==> config.mk <==
export PLATFORM = ihp-sg13g2
export DESIGN_NAME = button_conditioner
export DESIGN_NICKNAME = d
export VERILOG_FILES = /design/src/rtl/btn_pkg.sv /design/src/rtl/btn_debounce_ch.sv /design/src/rtl/button_conditioner.sv
export SDC_FILE = /design/constraint.sdc
export NUM_CORES = 1
export LEC_CHECK = 0
export BUFFER_PORTS_ARGS = -buffer_cell sg13g2_buf_1
export CAP_MARGIN = 0
export CORE_AREA = 18 18 186 189
export DETAILED_ROUTE_END_ITERATION = 8
export DIE_AREA = 0 0 204 207
export GPL_TIMING_DRIVEN = 0
export PLACE_DENSITY = 0.49
export SLEW_MARGIN = 20
export SYNTH_ARGS = -nofsm -noshare
export SYNTH_HDL_FRONTEND = slang
export SYNTH_SLANG_ARGS = --single-unit
==> constraint.sdc <==
create_clock -name clk -period 4.75 [get_ports clk]
set_clock_uncertainty 0.2 [all_clocks]
set_input_delay 0.475 -clock clk [delete_from_list [all_inputs] [get_ports clk]]
set_output_delay 0.475 -clock clk [all_outputs]
set_load 0.02 [all_outputs]
==> src/rtl/btn_pkg.sv <==
`default_nettype none
// ============================================================================
// Package     : btn_pkg
// Description : Shared types and helpers for the push-button conditioner:
//               debounce FSM state encoding and the ms-to-cycles conversion
//               used to size the debounce and long-press counters.
// Revision    : 1.0 - initial release
// ============================================================================
package btn_pkg;

    // Per-channel debounce FSM states
    typedef enum logic [1:0] {
        RELEASED     = 2'd0,
        PRESS_WAIT   = 2'd1,
        PRESSED      = 2'd2,
        RELEASE_WAIT = 2'd3
    } btn_state_t;

    // Milliseconds to clock cycles. The divide is done first so that large
    // clock rates multiplied by long intervals stay inside 32 bits.
    function automatic int unsigned ms_to_cycles(input int unsigned clk_hz,
                                                 input int unsigned ms);
        return (clk_hz / 32'd1000) * ms;
    endfunction

endpackage : btn_pkg
`default_nettype wire

==> src/rtl/btn_debounce_ch.sv <==
`default_nettype none
// ============================================================================
// Module      : btn_debounce_ch
// Description : One push-button channel: 2-FF synchroniser, debounce FSM with
//               stability counter, registered level and press/release strobes,
//               and an optional hold counter for a one-shot long-press strobe.
// Config      : LONG_PRESS_EN - build the hold counter and drive o_long_pulse;
//               when undefined o_long_pulse is tied low.
// Revision    : 1.0 - initial release
// ============================================================================
module btn_debounce_ch
    import btn_pkg::*;
#(
    parameter int unsigned CLK_HZ      = 50_000_000,
    parameter int unsigned DEBOUNCE_MS = 20,
    parameter int unsigned LONG_MS     = 1000
) (
    input  logic clk,
    input  logic rst_n,
    input  logic i_btn_n,
    output logic o_btn_level,
    output logic o_press_pulse,
    output logic o_release_pulse,
    output logic o_long_pulse
);

    localparam int unsigned c_DB_CYC   = ms_to_cycles(CLK_HZ, DEBOUNCE_MS);
    localparam int unsigned c_LONG_CYC = ms_to_cycles(CLK_HZ, LONG_MS);
    localparam int          c_DB_W     = $clog2(c_DB_CYC + 1);

    // Final debounce count: the state is accepted on the cycle the counter
    // would step onto this value, so DB_CYC consecutive samples are needed.
    localparam logic [c_DB_W-1:0] c_DB_LAST = c_DB_W'(c_DB_CYC - 1);

    // A debounce window under two cycles cannot separate entry from acceptance
    if (c_DB_CYC < 2) begin : g_db_cyc_check
        $error("btn_debounce_ch: DB_CYC=%0d must be >= 2 (LONG_CYC=%0d)",
               c_DB_CYC, c_LONG_CYC);
    end

    logic              r_sync_0;
    logic              r_sync_1;
    logic              w_s;
    btn_state_t        r_state;
    btn_state_t        w_state_next;
    logic [c_DB_W-1:0] r_cnt;
    logic [c_DB_W-1:0] w_cnt_next;
    logic [c_DB_W-1:0] w_cnt_inc;
    logic              r_level;
    logic              w_level_next;
    logic              r_press;
    logic              w_press_next;
    logic              r_release;
    logic              w_release_next;

    // Two-flop synchroniser; resets to the released (high) pin value
    always_ff @(posedge clk or negedge rst_n) begin
        if (!rst_n) begin
            r_sync_0 <= 1'b1;
            r_sync_1 <= 1'b1;
        end else begin
            r_sync_0 <= i_btn_n;
            r_sync_1 <= r_sync_0;
        end
    end

    // Synchronised pin, still active-low (0 = pressed)
    assign w_s       = r_sync_1;
    assign w_cnt_inc = r_cnt + c_DB_W'(1);

    // FSM state, stability counter and registered outputs
    always_ff @(posedge clk or negedge rst_n) begin
        if (!rst_n) begin
            r_state   <= RELEASED;
            r_cnt     <= '0;
            r_level   <= 1'b0;
            r_press   <= 1'b0;
            r_release <= 1'b0;
        end else begin
            r_state   <= w_state_next;
            r_cnt     <= w_cnt_next;
            r_level   <= w_level_next;
            r_press   <= w_press_next;
            r_release <= w_release_next;
        end
    end

    // Next-state and output decode: a pin change must persist through the
    // whole wait state, any disagreeing sample aborts back to the stable state
    always_comb begin
        w_state_next   = r_state;
        w_cnt_next     = r_cnt;
        w_level_next   = r_level;
        w_press_next   = 1'b0;
        w_release_next = 1'b0;
        case (r_state)
            RELEASED: begin
                if (!w_s) begin
                    w_state_next = PRESS_WAIT;
                    w_cnt_next   = '0;
                end
            end
            PRESS_WAIT: begin
                if (w_s) begin
                    w_state_next = RELEASED;
                    w_cnt_next   = '0;
                end else if (w_cnt_inc == c_DB_LAST) begin
                    w_state_next = PRESSED;
                    w_cnt_next   = '0;
                    w_level_next = 1'b1;
                    w_press_next = 1'b1;
                end else begin
                    w_cnt_next   = w_cnt_inc;
                end
            end
            PRESSED: begin
                if (w_s) begin
                    w_state_next = RELEASE_WAIT;
                    w_cnt_next   = '0;
                end
            end
            RELEASE_WAIT: begin
                if (!w_s) begin
                    w_state_next = PRESSED;
                    w_cnt_next   = '0;
                end else if (w_cnt_inc == c_DB_LAST) begin
                    w_state_next   = RELEASED;
                    w_cnt_next     = '0;
                    w_level_next   = 1'b0;
                    w_release_next = 1'b1;
                end else begin
                    w_cnt_next     = w_cnt_inc;
                end
            end
            default: begin
                w_state_next = RELEASED;
                w_cnt_next   = '0;
            end
        endcase
    end

    assign o_btn_level     = r_level;
    assign o_press_pulse   = r_press;
    assign o_release_pulse = r_release;

`ifdef LONG_PRESS_EN
    localparam int                  c_LONG_W    = $clog2(c_LONG_CYC + 1);
    localparam logic [c_LONG_W-1:0] c_LONG_LAST = c_LONG_W'(c_LONG_CYC - 1);
    localparam logic [c_LONG_W-1:0] c_LONG_SAT  = c_LONG_W'(c_LONG_CYC);

    logic [c_LONG_W-1:0] r_hold;
    logic                r_long;

    // Hold counter: counts stable pressed cycles, pauses during release
    // bounces, saturates after firing so each press gives one strobe
    always_ff @(posedge clk or negedge rst_n) begin
        if (!rst_n) begin
            r_hold <= '0;
            r_long <= 1'b0;
        end else begin
            r_long <= 1'b0;
            if (r_state == RELEASED || r_state == PRESS_WAIT) begin
                r_hold <= '0;
            end else if (r_state == PRESSED && !w_s && r_hold != c_LONG_SAT) begin
                r_hold <= r_hold + c_LONG_W'(1);
                r_long <= (r_hold == c_LONG_LAST);
            end
        end
    end

    assign o_long_pulse = r_long;
`else
    assign o_long_pulse = 1'b0;
`endif

endmodule : btn_debounce_ch
`default_nettype wire

==> src/rtl/button_conditioner.sv <==
`default_nettype none
// ============================================================================
// Module      : button_conditioner
// Description : Front end for the active-low board push-buttons. Each pin is
//               synchronised and debounced independently into a clean level
//               plus one-cycle press / release (and optional long-press)
//               strobes for downstream LED and counter control.
// Config      : LONG_PRESS_EN - enable the long-press strobe on long_pulse;
//               when undefined long_pulse is constant 0.
// Revision    : 1.0 - initial release
// ============================================================================
module button_conditioner
    import btn_pkg::*;
#(
    parameter int unsigned N_BTN       = 3,
    parameter int unsigned CLK_HZ      = 50_000_000,
    parameter int unsigned DEBOUNCE_MS = 20,
    parameter int unsigned LONG_MS     = 1000
) (
    input  logic             clk,
    input  logic             rst_n,
    input  logic [N_BTN-1:0] btn_n,
    output logic [N_BTN-1:0] btn_level,
    output logic [N_BTN-1:0] press_pulse,
    output logic [N_BTN-1:0] release_pulse,
    output logic [N_BTN-1:0] long_pulse
);

    // One fully independent conditioner per button pin
    for (genvar i = 0; i < N_BTN; i++) begin : g_ch
        btn_debounce_ch #(
            .CLK_HZ      (CLK_HZ),
            .DEBOUNCE_MS (DEBOUNCE_MS),
            .LONG_MS     (LONG_MS)
        ) u_ch (
            .clk             (clk),
            .rst_n           (rst_n),
            .i_btn_n         (btn_n[i]),
            .o_btn_level     (btn_level[i]),
            .o_press_pulse   (press_pulse[i]),
            .o_release_pulse (release_pulse[i]),
            .o_long_pulse    (long_pulse[i])
        );
    end

endmodule : button_conditioner
`default_nettype wire

==> results.sh, run 1 <==
export IMPL_wire_per_inst_um=24.0
export IMPL_worst_pin_slew_ns=0.367
export IMPL_drt_metal2_wl_um=7900
export IMPL_drtAntennaViolNets=0
export IMPL_fin_cells=615
export IMPL_synthMuxAreaShare_pct=2.19
export IMPL_clockBufferDepth=2
export IMPL_netlist_area_um2=8280
export IMPL_p_int_mw=1.55
export IMPL_yosys_area_share_xor_xnor_pct=2.10
export IMPL_wl_metal4_um=238
export IMPL_drt_pass1_iterations=4
export IMPL_clock_latency_ns=0.30
export IMPL_fmax_mhz=413
export IMPL_slew_violations=0
export IMPL_area_delta_synth_final_pct=14.5
export IMPL_setup_tns_ns=0
export IMPL_cts_tree="done"
export IMPL_synthesis_instances=536
export IMPL_p_leak_nw=1230
export IMPL_yosys_area_share_simple_pct=25.3
export IMPL_core_area_um2=28500
export IMPL_ys_types=33
export IMPL_required_ns=4.73
export IMPL_numCtsBuffers=17
export IMPL_fillCellCount=1875
export IMPL_dp_hpwl_um=10900
export IMPL_vias=3860
export IMPL_synth_seq_cells=81
export IMPL_cts_sinks=81
export IMPL_portBuffers=13
export IMPL_synth_comb_area_leader="simple AND/OR/NAND/NOR gates"
export IMPL_post_cts_resized=0
export IMPL_synthTopCellsByCount="dfrbpq_1 (81), o21ai_1 (65), nand2_1 (63)"
export IMPL_grt_max_degree=17
export IMPL_antenna_found_initial=0
export IMPL_critical_path_class="flop to flop"
export IMPL_p_comb_share_pct=10.8
export IMPL_status="complete, but fails checks"
export IMPL_power_frac_seq_pct=50.2
export IMPL_maxSlewHeadroom_pct=85.3
export IMPL_power_density_nw_per_um2=202
export IMPL_ff_latch_area_um2=3970
export IMPL_overflow=0
export IMPL_clkTransAtPathRegs_ns=0.03
export IMPL_grt_pass1_vias=3865
export IMPL_viasPerCell=6.28
export IMPL_clkPwrFrac_pct=39.0
export IMPL_nNetsFinal=607
export IMPL_drtIter0Drc=254
export IMPL_finalCritPeriodShare_pct=51.0
export IMPL_htree_levels=4
export IMPL_synth_top_area_share_pct=47.9
export IMPL_hold_viol=0
export IMPL_hp_class="input pin to flop"
export IMPL_place_area_um2=8600
export IMPL_cp_start_kind="flop"
export IMPL_arrival_ns=2.40
export IMPL_drc_errors=0
export IMPL_rsz0062_at_grt="no"
export IMPL_initial_utilization_pct=29.0
export IMPL_synthTopCellsByArea="dfrbpq_1 (48%), o21ai_1 (7.1%), nand2_1 (5.5%)"
export IMPL_yosysSeqAreaShare_pct=47.9
export IMPL_period_minus_slack_ns=2.42
export IMPL_synth_most_common_cell="dfrbpq_1"
export IMPL_maxCapViolations=0
export IMPL_synth_ff_type="dfrbpq_1"
export IMPL_die_h_um=207
export IMPL_crit_fanout=8
export IMPL_yosysWarnings=1
export IMPL_violations="max-fanout violations"
export IMPL_die_area_um2=42200
export IMPL_final_setup_viol_count=0
export IMPL_sw_frac_of_total_pct=19.2
export IMPL_io_pins=17
export IMPL_dp_cells=580
export IMPL_finalInstanceArea_um2=9480
export IMPL_end_kind="flop"
export IMPL_die_w_um=204
export IMPL_multi_input_area_um2=3660
export IMPL_syn_area_per_cell_um2=15.4
export IMPL_top_layer_used="Metal5"
export IMPL_fanout_violations=1
export IMPL_wirelength_um=14800
export IMPL_wl_metal3_um=6650
export IMPL_vdd_drop_max_mv=1.78
export IMPL_globalplace_congestion=0.451
export IMPL_track_usage_pct=4.82
export IMPL_tap_cell_count=0
export IMPL_diodes=0
export IMPL_drive_gt1_share_pct=6.34
export IMPL_clockRootBuffer="buf_8"
export IMPL_synth_compound_area_share_pct=14.6
export IMPL_grt_pass1_wl_um=23500
export IMPL_power_switching_uw=367
export IMPL_synth_largest_area_cell="dfrbpq_1"
export IMPL_rows=45
==> cells by family after synthesis <==
logic type,count (synthesis)
AND/OR/NAND/NOR,226
AO/OA/AOI/OAI,121
buffers and inverters,85
flip-flops,81
XOR/XNOR,12
multiplexers,10
other,1
==> cells in the final DEF (no fill, tap or decap), drive strengths merged <==
| cell | instances |
|---|---|
| and2 | 15 |
| dlygate4sd3 | 3 |
| nand3 | 16 |
| nand2 | 65 |
| nand4 | 25 |
| a21oi | 24 |
| inv | 47 |
| or3 | 2 |
| a22oi | 5 |
| nor3 | 29 |
| a21o | 27 |
| tielo | 3 |
| nor2 | 22 |
| and3 | 3 |
| and4 | 1 |
| o21ai | 65 |
| xnor2 | 5 |
| dfrbpq | 81 |
| buf | 112 |
| or4 | 3 |
| nand2b | 13 |
| xor2 | 7 |
| or2 | 4 |
| mux2 | 10 |
| nor4 | 23 |
| nand3b | 5 |
==> area by class of cell <==
class	instances	area share, %
buffer	53	4.98
multi-input combinational	369	38.6
tie	3	0.230
clock inverter	15	0.862
sequential	81	41.9
inverter	32	1.84
clock buffer	17	7.91
timing repair buffer	45	3.73
==> final timing paths <==
| path | from | cells past startpoint | end | slack, ns |
|---|---|---|---|---|
| max | g_ch[2].u_ch.r_cnt[4] | 11 | g_ch[2].u_ch.r_cnt[19] | 2.33 |
| min | btn_n[2] | 2 | g_ch[2].u_ch.r_sync_0 | 0.08 |
| max reg2reg | g_ch[2].u_ch.r_cnt[4] | 11 | g_ch[2].u_ch.r_cnt[19] | 2.33 |
| min reg2reg | g_ch[1].u_ch.r_cnt[15] | 2 | g_ch[1].u_ch.r_cnt[15] | 0.10 |
| max in group asynchronous | rst_n | 4 | g_ch[0].u_ch.r_cnt[18] | 3.35 |
| min in group asynchronous | rst_n | 2 | g_ch[2].u_ch.r_cnt[10] | 0.39 |
==> per-layer routing <==
layer / vias up / GRT usage [%]
Metal5: - / 0
Metal4: 2 / 0
Metal3: 45 / 7.85
Metal2: 1757 / 11.9
Metal1: 2056 / -
==> worst max-delay path: stages (launching register included) <==
cell and delay, ns:
dfrbpq_1 0.23, nand4_1 0.15, buf_2 0.11, buf_1 0.13, nor3_1 0.34, mux2_1 0.26, nor4_1 0.27, nand2b_1 0.13
buf_2 0.08, buf_1 0.18, o21ai_1 0.10, a21o_1 0.13
==> state kept, by name, indices dropped and copies added, names as in the netlist <==
signal	count
g_ch.u_ch.o_press_pulse	3
g_ch.u_ch.o_btn_level	3
g_ch.u_ch.r_sync_0	3
g_ch.u_ch.o_release_pulse	3
g_ch.u_ch.r_cnt	60
g_ch.u_ch.r_sync_1	3
g_ch.u_ch.r_state	6
==> power groups by stage <==
| stage | Combinational, mW | Sequential [mW] | Clock (mW) |
|---|---|---|---|
| 2_1_floorplan | 0.141 | 0.969 | 0 |
| 3_3_place_gp | 0.191 | 0.974 | 0 |
| 3_5_place_dp | 0.207 | 0.970 | 0 |
| 4_1_cts | 0.210 | 0.961 | 0.761 |
| 5_1_grt | 0.232 | 0.962 | 0.789 |
| 6_report | 0.207 | 0.961 | 0.746 |
==> stage by stage <==
stage / hold slack (ns) / setup slack [ns] / power, mW / util, %
after global routing: 0.0431 / 2.17 / 1.98 / 33.3
after global placement: -0.0152 / 1.79 / 1.17 / 29.4
after CTS: 0.0627 / 2.32 / 1.93 / 33.3
after detailed placement: -0.0158 / 2.34 / 1.18 / 30.2
after floorplan: -0.0164 / 2.91 / 1.11 / -
final: 0.0809 / 2.33 / 1.92 / 33.3
==> timing repair <==
item,CTS,global route
hold buffers,3,0
endpoints found under the hold margin,3,0
setup buffers,0,0
(Power assumes the default switching activity.)
==> inputs of run 2 (changes only) <==
- clock period: 4.75 -> 2.5 ns (I/O delays scaled with it)
==> run 2 against run 1 <==
Critical endpoint is now g_ch[0].u_ch.r_cnt[9]. Die area is the same. Critical path depth grew 1. Design area grew 0.67%. Via count grew 0.31%. Global-route usage is essentially flat. The run still ends with max-fanout violations unresolved. Maximum frequency grew 4.1%. Clock-buffer cell count is the same. Sequential power grew 90%.
==> results.sh, run 2 (synthesis gave the netlist of run 1 again) <==
export IMPL_rsz0062_at_grt="no"
export IMPL_area_delta_synth_final_pct=15.3
export IMPL_utilization_pct=33.5
export IMPL_drtAntennaViolNets=0
export IMPL_hp_class="flop to flop"
export IMPL_slew_violations=0
export IMPL_grt_max_degree=17
export IMPL_regMostFlops="g_ch.u_ch.r_cnt"
export IMPL_viasPerCell=6.26
export IMPL_fmax_mhz=430
export IMPL_tap_cell_count=0
export IMPL_cts_tree="done"
export IMPL_drive_gt1_share_pct=6.46
export IMPL_htree_levels=4
export IMPL_fanout_violations=1
export IMPL_io_pins=17
export IMPL_p_leak_nw=1230
export IMPL_drt_metal2_wl_um=7890
export IMPL_reg_top3="g_ch.u_ch.r_cnt: 60 flops, g_ch.u_ch.r_state: 6 flops"
export IMPL_clockRootBuffer="buf_8"
export IMPL_grt_pass1_wl_um=23600
export IMPL_numCtsBuffers=17
export IMPL_rows=45
export IMPL_track_usage_pct=4.84
export IMPL_globalplace_congestion=0.451
export IMPL_drt_pass1_iterations=4
export IMPL_vdd_drop_max_mv=3.38
export IMPL_end_kind="flop"
export IMPL_dp_slack_ns=0.0882
export IMPL_overflow=0
export IMPL_clockBufferDepth=2
export IMPL_violations="max-fanout violations"
export IMPL_power_density_nw_per_um2=382
export IMPL_antenna_found_initial=0
export IMPL_maxCapViolations=0
export IMPL_wire_per_inst_um=23.9
export IMPL_final_setup_viol_count=0
export IMPL_die_area_um2=42200
export IMPL_vias=3872
export IMPL_cp_start_kind="flop"
export IMPL_fillCellCount=1874
export IMPL_drtIter0Drc=258
export IMPL_dp_hpwl_um=10900
export IMPL_hold_viol=0
export IMPL_fin_cells=619
export IMPL_finalPower_mw=3.64
export IMPL_dp_cells=580
export IMPL_wl_metal4_um=247
export IMPL_timing_final_ws_setup_ns=0.174
export IMPL_clock_latency_ns=0.30
export IMPL_final_common_cell="buf_1"
export IMPL_die_h_um=207
export IMPL_required_ns=2.48
export IMPL_crit_fanout=8
export IMPL_wirelength_um=14800
export IMPL_maxSlewHeadroom_pct=87.0
export IMPL_final_cell_mix="buf_1 (82), dfrbpq_1 (81), o21ai_1 (65)"
export IMPL_cts_sinks=81
export IMPL_diodes=0
export IMPL_critical_path_class="flop to flop"
export IMPL_initial_utilization_pct=29.0
export IMPL_arrival_ns=2.30
export IMPL_nNetsFinal=611
export IMPL_drc_errors=0
export IMPL_portBuffers=13
export IMPL_worst_pin_slew_ns=0.327
export IMPL_period_minus_slack_ns=2.33
export IMPL_clkTransAtPathRegs_ns=0.03
export IMPL_finalCritPeriodShare_pct=93.0
export IMPL_core_area_um2=28500
export IMPL_largest_reg_flops=60
export IMPL_status="complete, but fails checks"
export IMPL_wl_metal3_um=6660
export IMPL_grt_pass1_vias=3874
export IMPL_die_w_um=204
==> run 2: cell count changes in the layout (fill, tap and decap cells not counted), sizes merged <==
cell	delta
buf	+1
dlygate4sd3	+3
==> run 2: layer usage <==
| layer | global-route usage [%] | part of all wire [%] |
|---|---|---|
| Metal5 | 0 | 0 |
| Metal4 | 0 | 1.7 |
| Metal3 | 7.85 | 45 |
| Metal2 | 12.0 | 53 |
==> run 2: worst paths after layout <==
| path | slack (ns) | startpoint | cells past startpoint | to |
|---|---|---|---|---|
| worst min-delay path | 0.10 | g_ch[1].u_ch.r_cnt[15] | 2 | g_ch[1].u_ch.r_cnt[15] |
| max in group asynchronous | 1.32 | rst_n | 4 | g_ch[0].u_ch.r_cnt[18] |
| min in group asynchronous | 0.16 | rst_n | 2 | g_ch[2].u_ch.r_cnt[10] |
| worst min register to register | 0.10 | g_ch[1].u_ch.r_cnt[15] | 2 | g_ch[1].u_ch.r_cnt[15] |
| worst max register to register | 0.17 | g_ch[0].u_ch.r_cnt[5] | 12 | g_ch[0].u_ch.r_cnt[9] |
| worst max-delay path | 0.17 | g_ch[0].u_ch.r_cnt[5] | 12 | g_ch[0].u_ch.r_cnt[9] |
==> run 2: stage by stage <==
| step | cell area [um^2] | hold slack [ns] | TNS (ns) |
|---|---|---|---|
| 3_5_place_dp | 8600 | -0.0158 | 0 |
| 4_1_cts | 9530 | 0.104 | 0 |
| 5_1_grt | 9540 | 0.119 | 0 |
| 6_report | 9540 | 0.100 | 0 |
| 2_1_floorplan | 8290 | -0.0164 | 0 |
| 3_3_place_gp | 8390 | -0.0152 | -16.79 |
==> run 2: cell type report <==
type	instances	area, um^2	share of cell area [%]
plain buffers	53	472	4.94
clock buffers	17	749	7.85
clock inverters	15	81.6	0.856
repair buffers	49	410	4.30
flip-flops and latches	81	3970	41.6
inverters	32	174	1.83
multi-input cells	369	3660	38.4
tie cells	3	21.8	0.228
==> run 2: power by group <==
group	switching [mW]	internal (mW)
sequential	0.00906	1.82
clock	0.442	0.975
combinational	0.247	0.150
==> run 2: what timing repair did <==
action	in CTS	in global routing
gates resized for setup	0	1
endpoints found under the hold margin	6	0
endpoints found under the setup margin	0	7
hold buffers	6	0
setup buffers	0	1
==> run 2: critical path: stages (launching register included) <==
cell	delay, ns
dfrbpq_1	0.20
nand4_1	0.16
buf_2	0.13
buf_1	0.16
nor3_2	0.20
mux2_1	0.23
nor3_1	0.16
a21o_1	0.15
buf_4	0.11
buf_16	0.08
buf_1	0.18
o21ai_1	0.12
a21o_1	0.13
==> inputs of run 3 (changes only) <==
- clock period: 2.5 -> 2.3 ns (I/O delays scaled with it)
==> run 3 against run 2 <==
Clock-buffer cell count is the same. Register-to-register slack worse by 0.05 ns. Non-clock buffer count grew 6. Sequential power rose by 9%. Largest power group unchanged. Worst setup slack got worse by 0.052 ns. Core utilization up 0.32 points. Die area unchanged. The run still ends with max-fanout violations unresolved. Via count up 0.96%. Wire length rose by 0.88%.
==> results.sh, run 3 (synthesis gave the netlist of run 1 again) <==
export IMPL_wire_per_inst_um=23.9
export IMPL_slew_violations=0
export IMPL_htree_levels=4
export IMPL_p_leak_nw=1220
export IMPL_maxSlewHeadroom_pct=86.7
export IMPL_clkTransAtPathRegs_ns=0.03
export IMPL_grt_pass1_wl_um=23600
export IMPL_tap_cell_count=0
export IMPL_worst_pin_slew_ns=0.333
export IMPL_fmax_mhz=459
export IMPL_core_area_um2=28500
export IMPL_violations="max-fanout violations"
export IMPL_final_setup_viol_count=0
export IMPL_timing_final_ws_setup_ns=0.122
export IMPL_grt_pass1_vias=3874
export IMPL_regMostFlops="g_ch.u_ch.r_cnt"
export IMPL_antenna_found_initial=0
export IMPL_dp_slack_ns=-0.112
export IMPL_nNetsFinal=617
export IMPL_hp_class="flop to flop"
export IMPL_hold_start="g_ch[1].u_ch.r_cnt[15]"
export IMPL_hold_end="g_ch[1].u_ch.r_cnt[15]"
export IMPL_die_h_um=207
export IMPL_numCtsBuffers=17
export IMPL_track_usage_pct=4.85
export IMPL_whs_path_depth=2
export IMPL_place_area_um2=8600
export IMPL_finalInstanceArea_um2=9630
export IMPL_drc_errors=0
export IMPL_wirelength_um=14900
export IMPL_overflow=0
export IMPL_maxCapViolations=0
export IMPL_timing_rr_end="g_ch[1].u_ch.r_cnt[4]"
export IMPL_cp_start_kind="flop"
export IMPL_die_w_um=204
export IMPL_die_area_um2=42200
export IMPL_period_minus_slack_ns=2.18
export IMPL_reg_top3="g_ch.u_ch.r_cnt: 60 flops, g_ch.u_ch.r_state: 6 flops"
export IMPL_drtIter0Drc=249
export IMPL_end_kind="flop"
export IMPL_drt_pass1_iterations=4
export IMPL_critical_path_class="flop to flop"
export IMPL_globalplace_congestion=0.451
export IMPL_cts_tree="done"
export IMPL_fanout_violations=1
export IMPL_required_ns=2.28
export IMPL_finalPower_mw=3.96
export IMPL_arrival_ns=2.16
export IMPL_cts_sinks=81
export IMPL_largest_reg_flops=60
export IMPL_portBuffers=13
export IMPL_diodes=0
export IMPL_vias=3909
export IMPL_hold_viol=0
export IMPL_final_common_cell="buf_1"
export IMPL_rsz0062_at_grt="yes"
export IMPL_rows=45
export IMPL_vdd_drop_max_mv=4.22
export IMPL_r2r_cells=10
export IMPL_clock_latency_ns=0.30
export IMPL_status="complete, but fails checks"
export IMPL_finalCritPeriodShare_pct=94.7
export IMPL_drtAntennaViolNets=0
export IMPL_crit_fanout=8
export IMPL_dp_hpwl_um=10900
export IMPL_power_density_nw_per_um2=411
export IMPL_grt_max_degree=17
export IMPL_r2r_start="g_ch[1].u_ch.r_cnt[0]"
export IMPL_area_delta_synth_final_pct=16.4
export IMPL_final_cell_mix="buf_1 (84), dfrbpq_1 (81), o21ai_1 (65)"
export IMPL_initial_utilization_pct=29.0
export IMPL_rrSetupSlack_ns=0.12
export IMPL_clockBufferDepth=2
export IMPL_drive_gt1_share_pct=7.68
export IMPL_io_pins=17
export IMPL_clockRootBuffer="buf_8"
export IMPL_viasPerCell=6.25
==> run 3: cell count changes in the layout (fill, tap and decap cells not counted) <==
cell / delta
buf_1: +2
nor4_2: +3
nor3_1: -1
buf_2: +4
nor3_2: +1
nor4_1: -3
==> run 3: where the power goes <==
group	total (mW)	switching (mW)	internal, mW
combinational	0.434	0.270	0.164
clock	1.54	0.479	1.06
sequential	1.99	0.00987	1.98
==> run 3: stage by stage <==
| step | setup TNS (ns) | utilization (%) | hold WS (ns) | cells |
|---|---|---|---|---|
| detailed placement | -0.578 | 30.2 | -0.0158 | 580 |
| global placement | -31.37 | 29.4 | -0.0152 | 551 |
| CTS | 0 | 33.5 | 0.104 | 619 |
| floorplan | 0 | - | -0.0164 | 538 |
| global route | -0.0269 | 33.8 | 0.119 | 625 |
| finish | 0 | 33.8 | 0.101 | 625 |
==> run 3: layer usage <==
layer	vias up	part of all wire [%]	wire length, um	global-route usage [%]
Metal2	1792	54	8050	12.1
Metal5	-	0	0	0
Metal4	0	1.2	177	0
Metal1	2074	-	-	-
Metal3	43	45	6700	7.84
==> run 3: area by class of cell <==
cell class	count	area [um^2]
clock inverters	15	81.6
multi-input cells	369	3700
plain buffers	53	472
flip-flops and latches	81	3970
fillers	1869	18900
tie cells	3	21.8
clock buffers	17	749
repair buffers	55	461
inverters	32	174
==> run 3: repair_timing <==
item	CTS	global route
gates resized for setup	2	6
endpoints found under the hold margin	6	0
setup buffers	1	6
setup endpoints to repair	9	19
pin swaps	2	3
hold buffers	6	0
==> run 3: worst max-delay path by stage <==
| stage | cells past startpoint | to | from | slack, ns |
|---|---|---|---|---|
| 5_1_grt | 11 | g_ch[1].u_ch.r_cnt[4] | g_ch[1].u_ch.r_cnt[7] | -0.03 |
| 6_report | 10 | g_ch[1].u_ch.r_cnt[4] | g_ch[1].u_ch.r_cnt[0] | 0.12 |
| 2_1_floorplan | 9 | g_ch[1].u_ch.r_cnt[4] | g_ch[1].u_ch.r_cnt[4] | 0.46 |
| 4_1_cts | 11 | g_ch[2].u_ch.r_cnt[19] | g_ch[2].u_ch.r_cnt[4] | 0.01 |
| 3_5_place_dp | 11 | g_ch[2].u_ch.r_cnt[19] | g_ch[2].u_ch.r_cnt[4] | -0.11 |
| 3_3_place_gp | 1 | g_ch[0].u_ch.r_cnt[3] | rst_n | -0.42 |
==> run 3: critical path: stages, from the launching register on <==
cell	delay [ns]
dfrbpq_1	0.17
buf_2	0.11
nand3_1	0.23
nor3_2	0.25
mux2_1	0.25
nor4_2	0.21
nand2b_1	0.13
buf_4	0.11
buf_1	0.19
o21ai_1	0.10
a21o_1	0.12
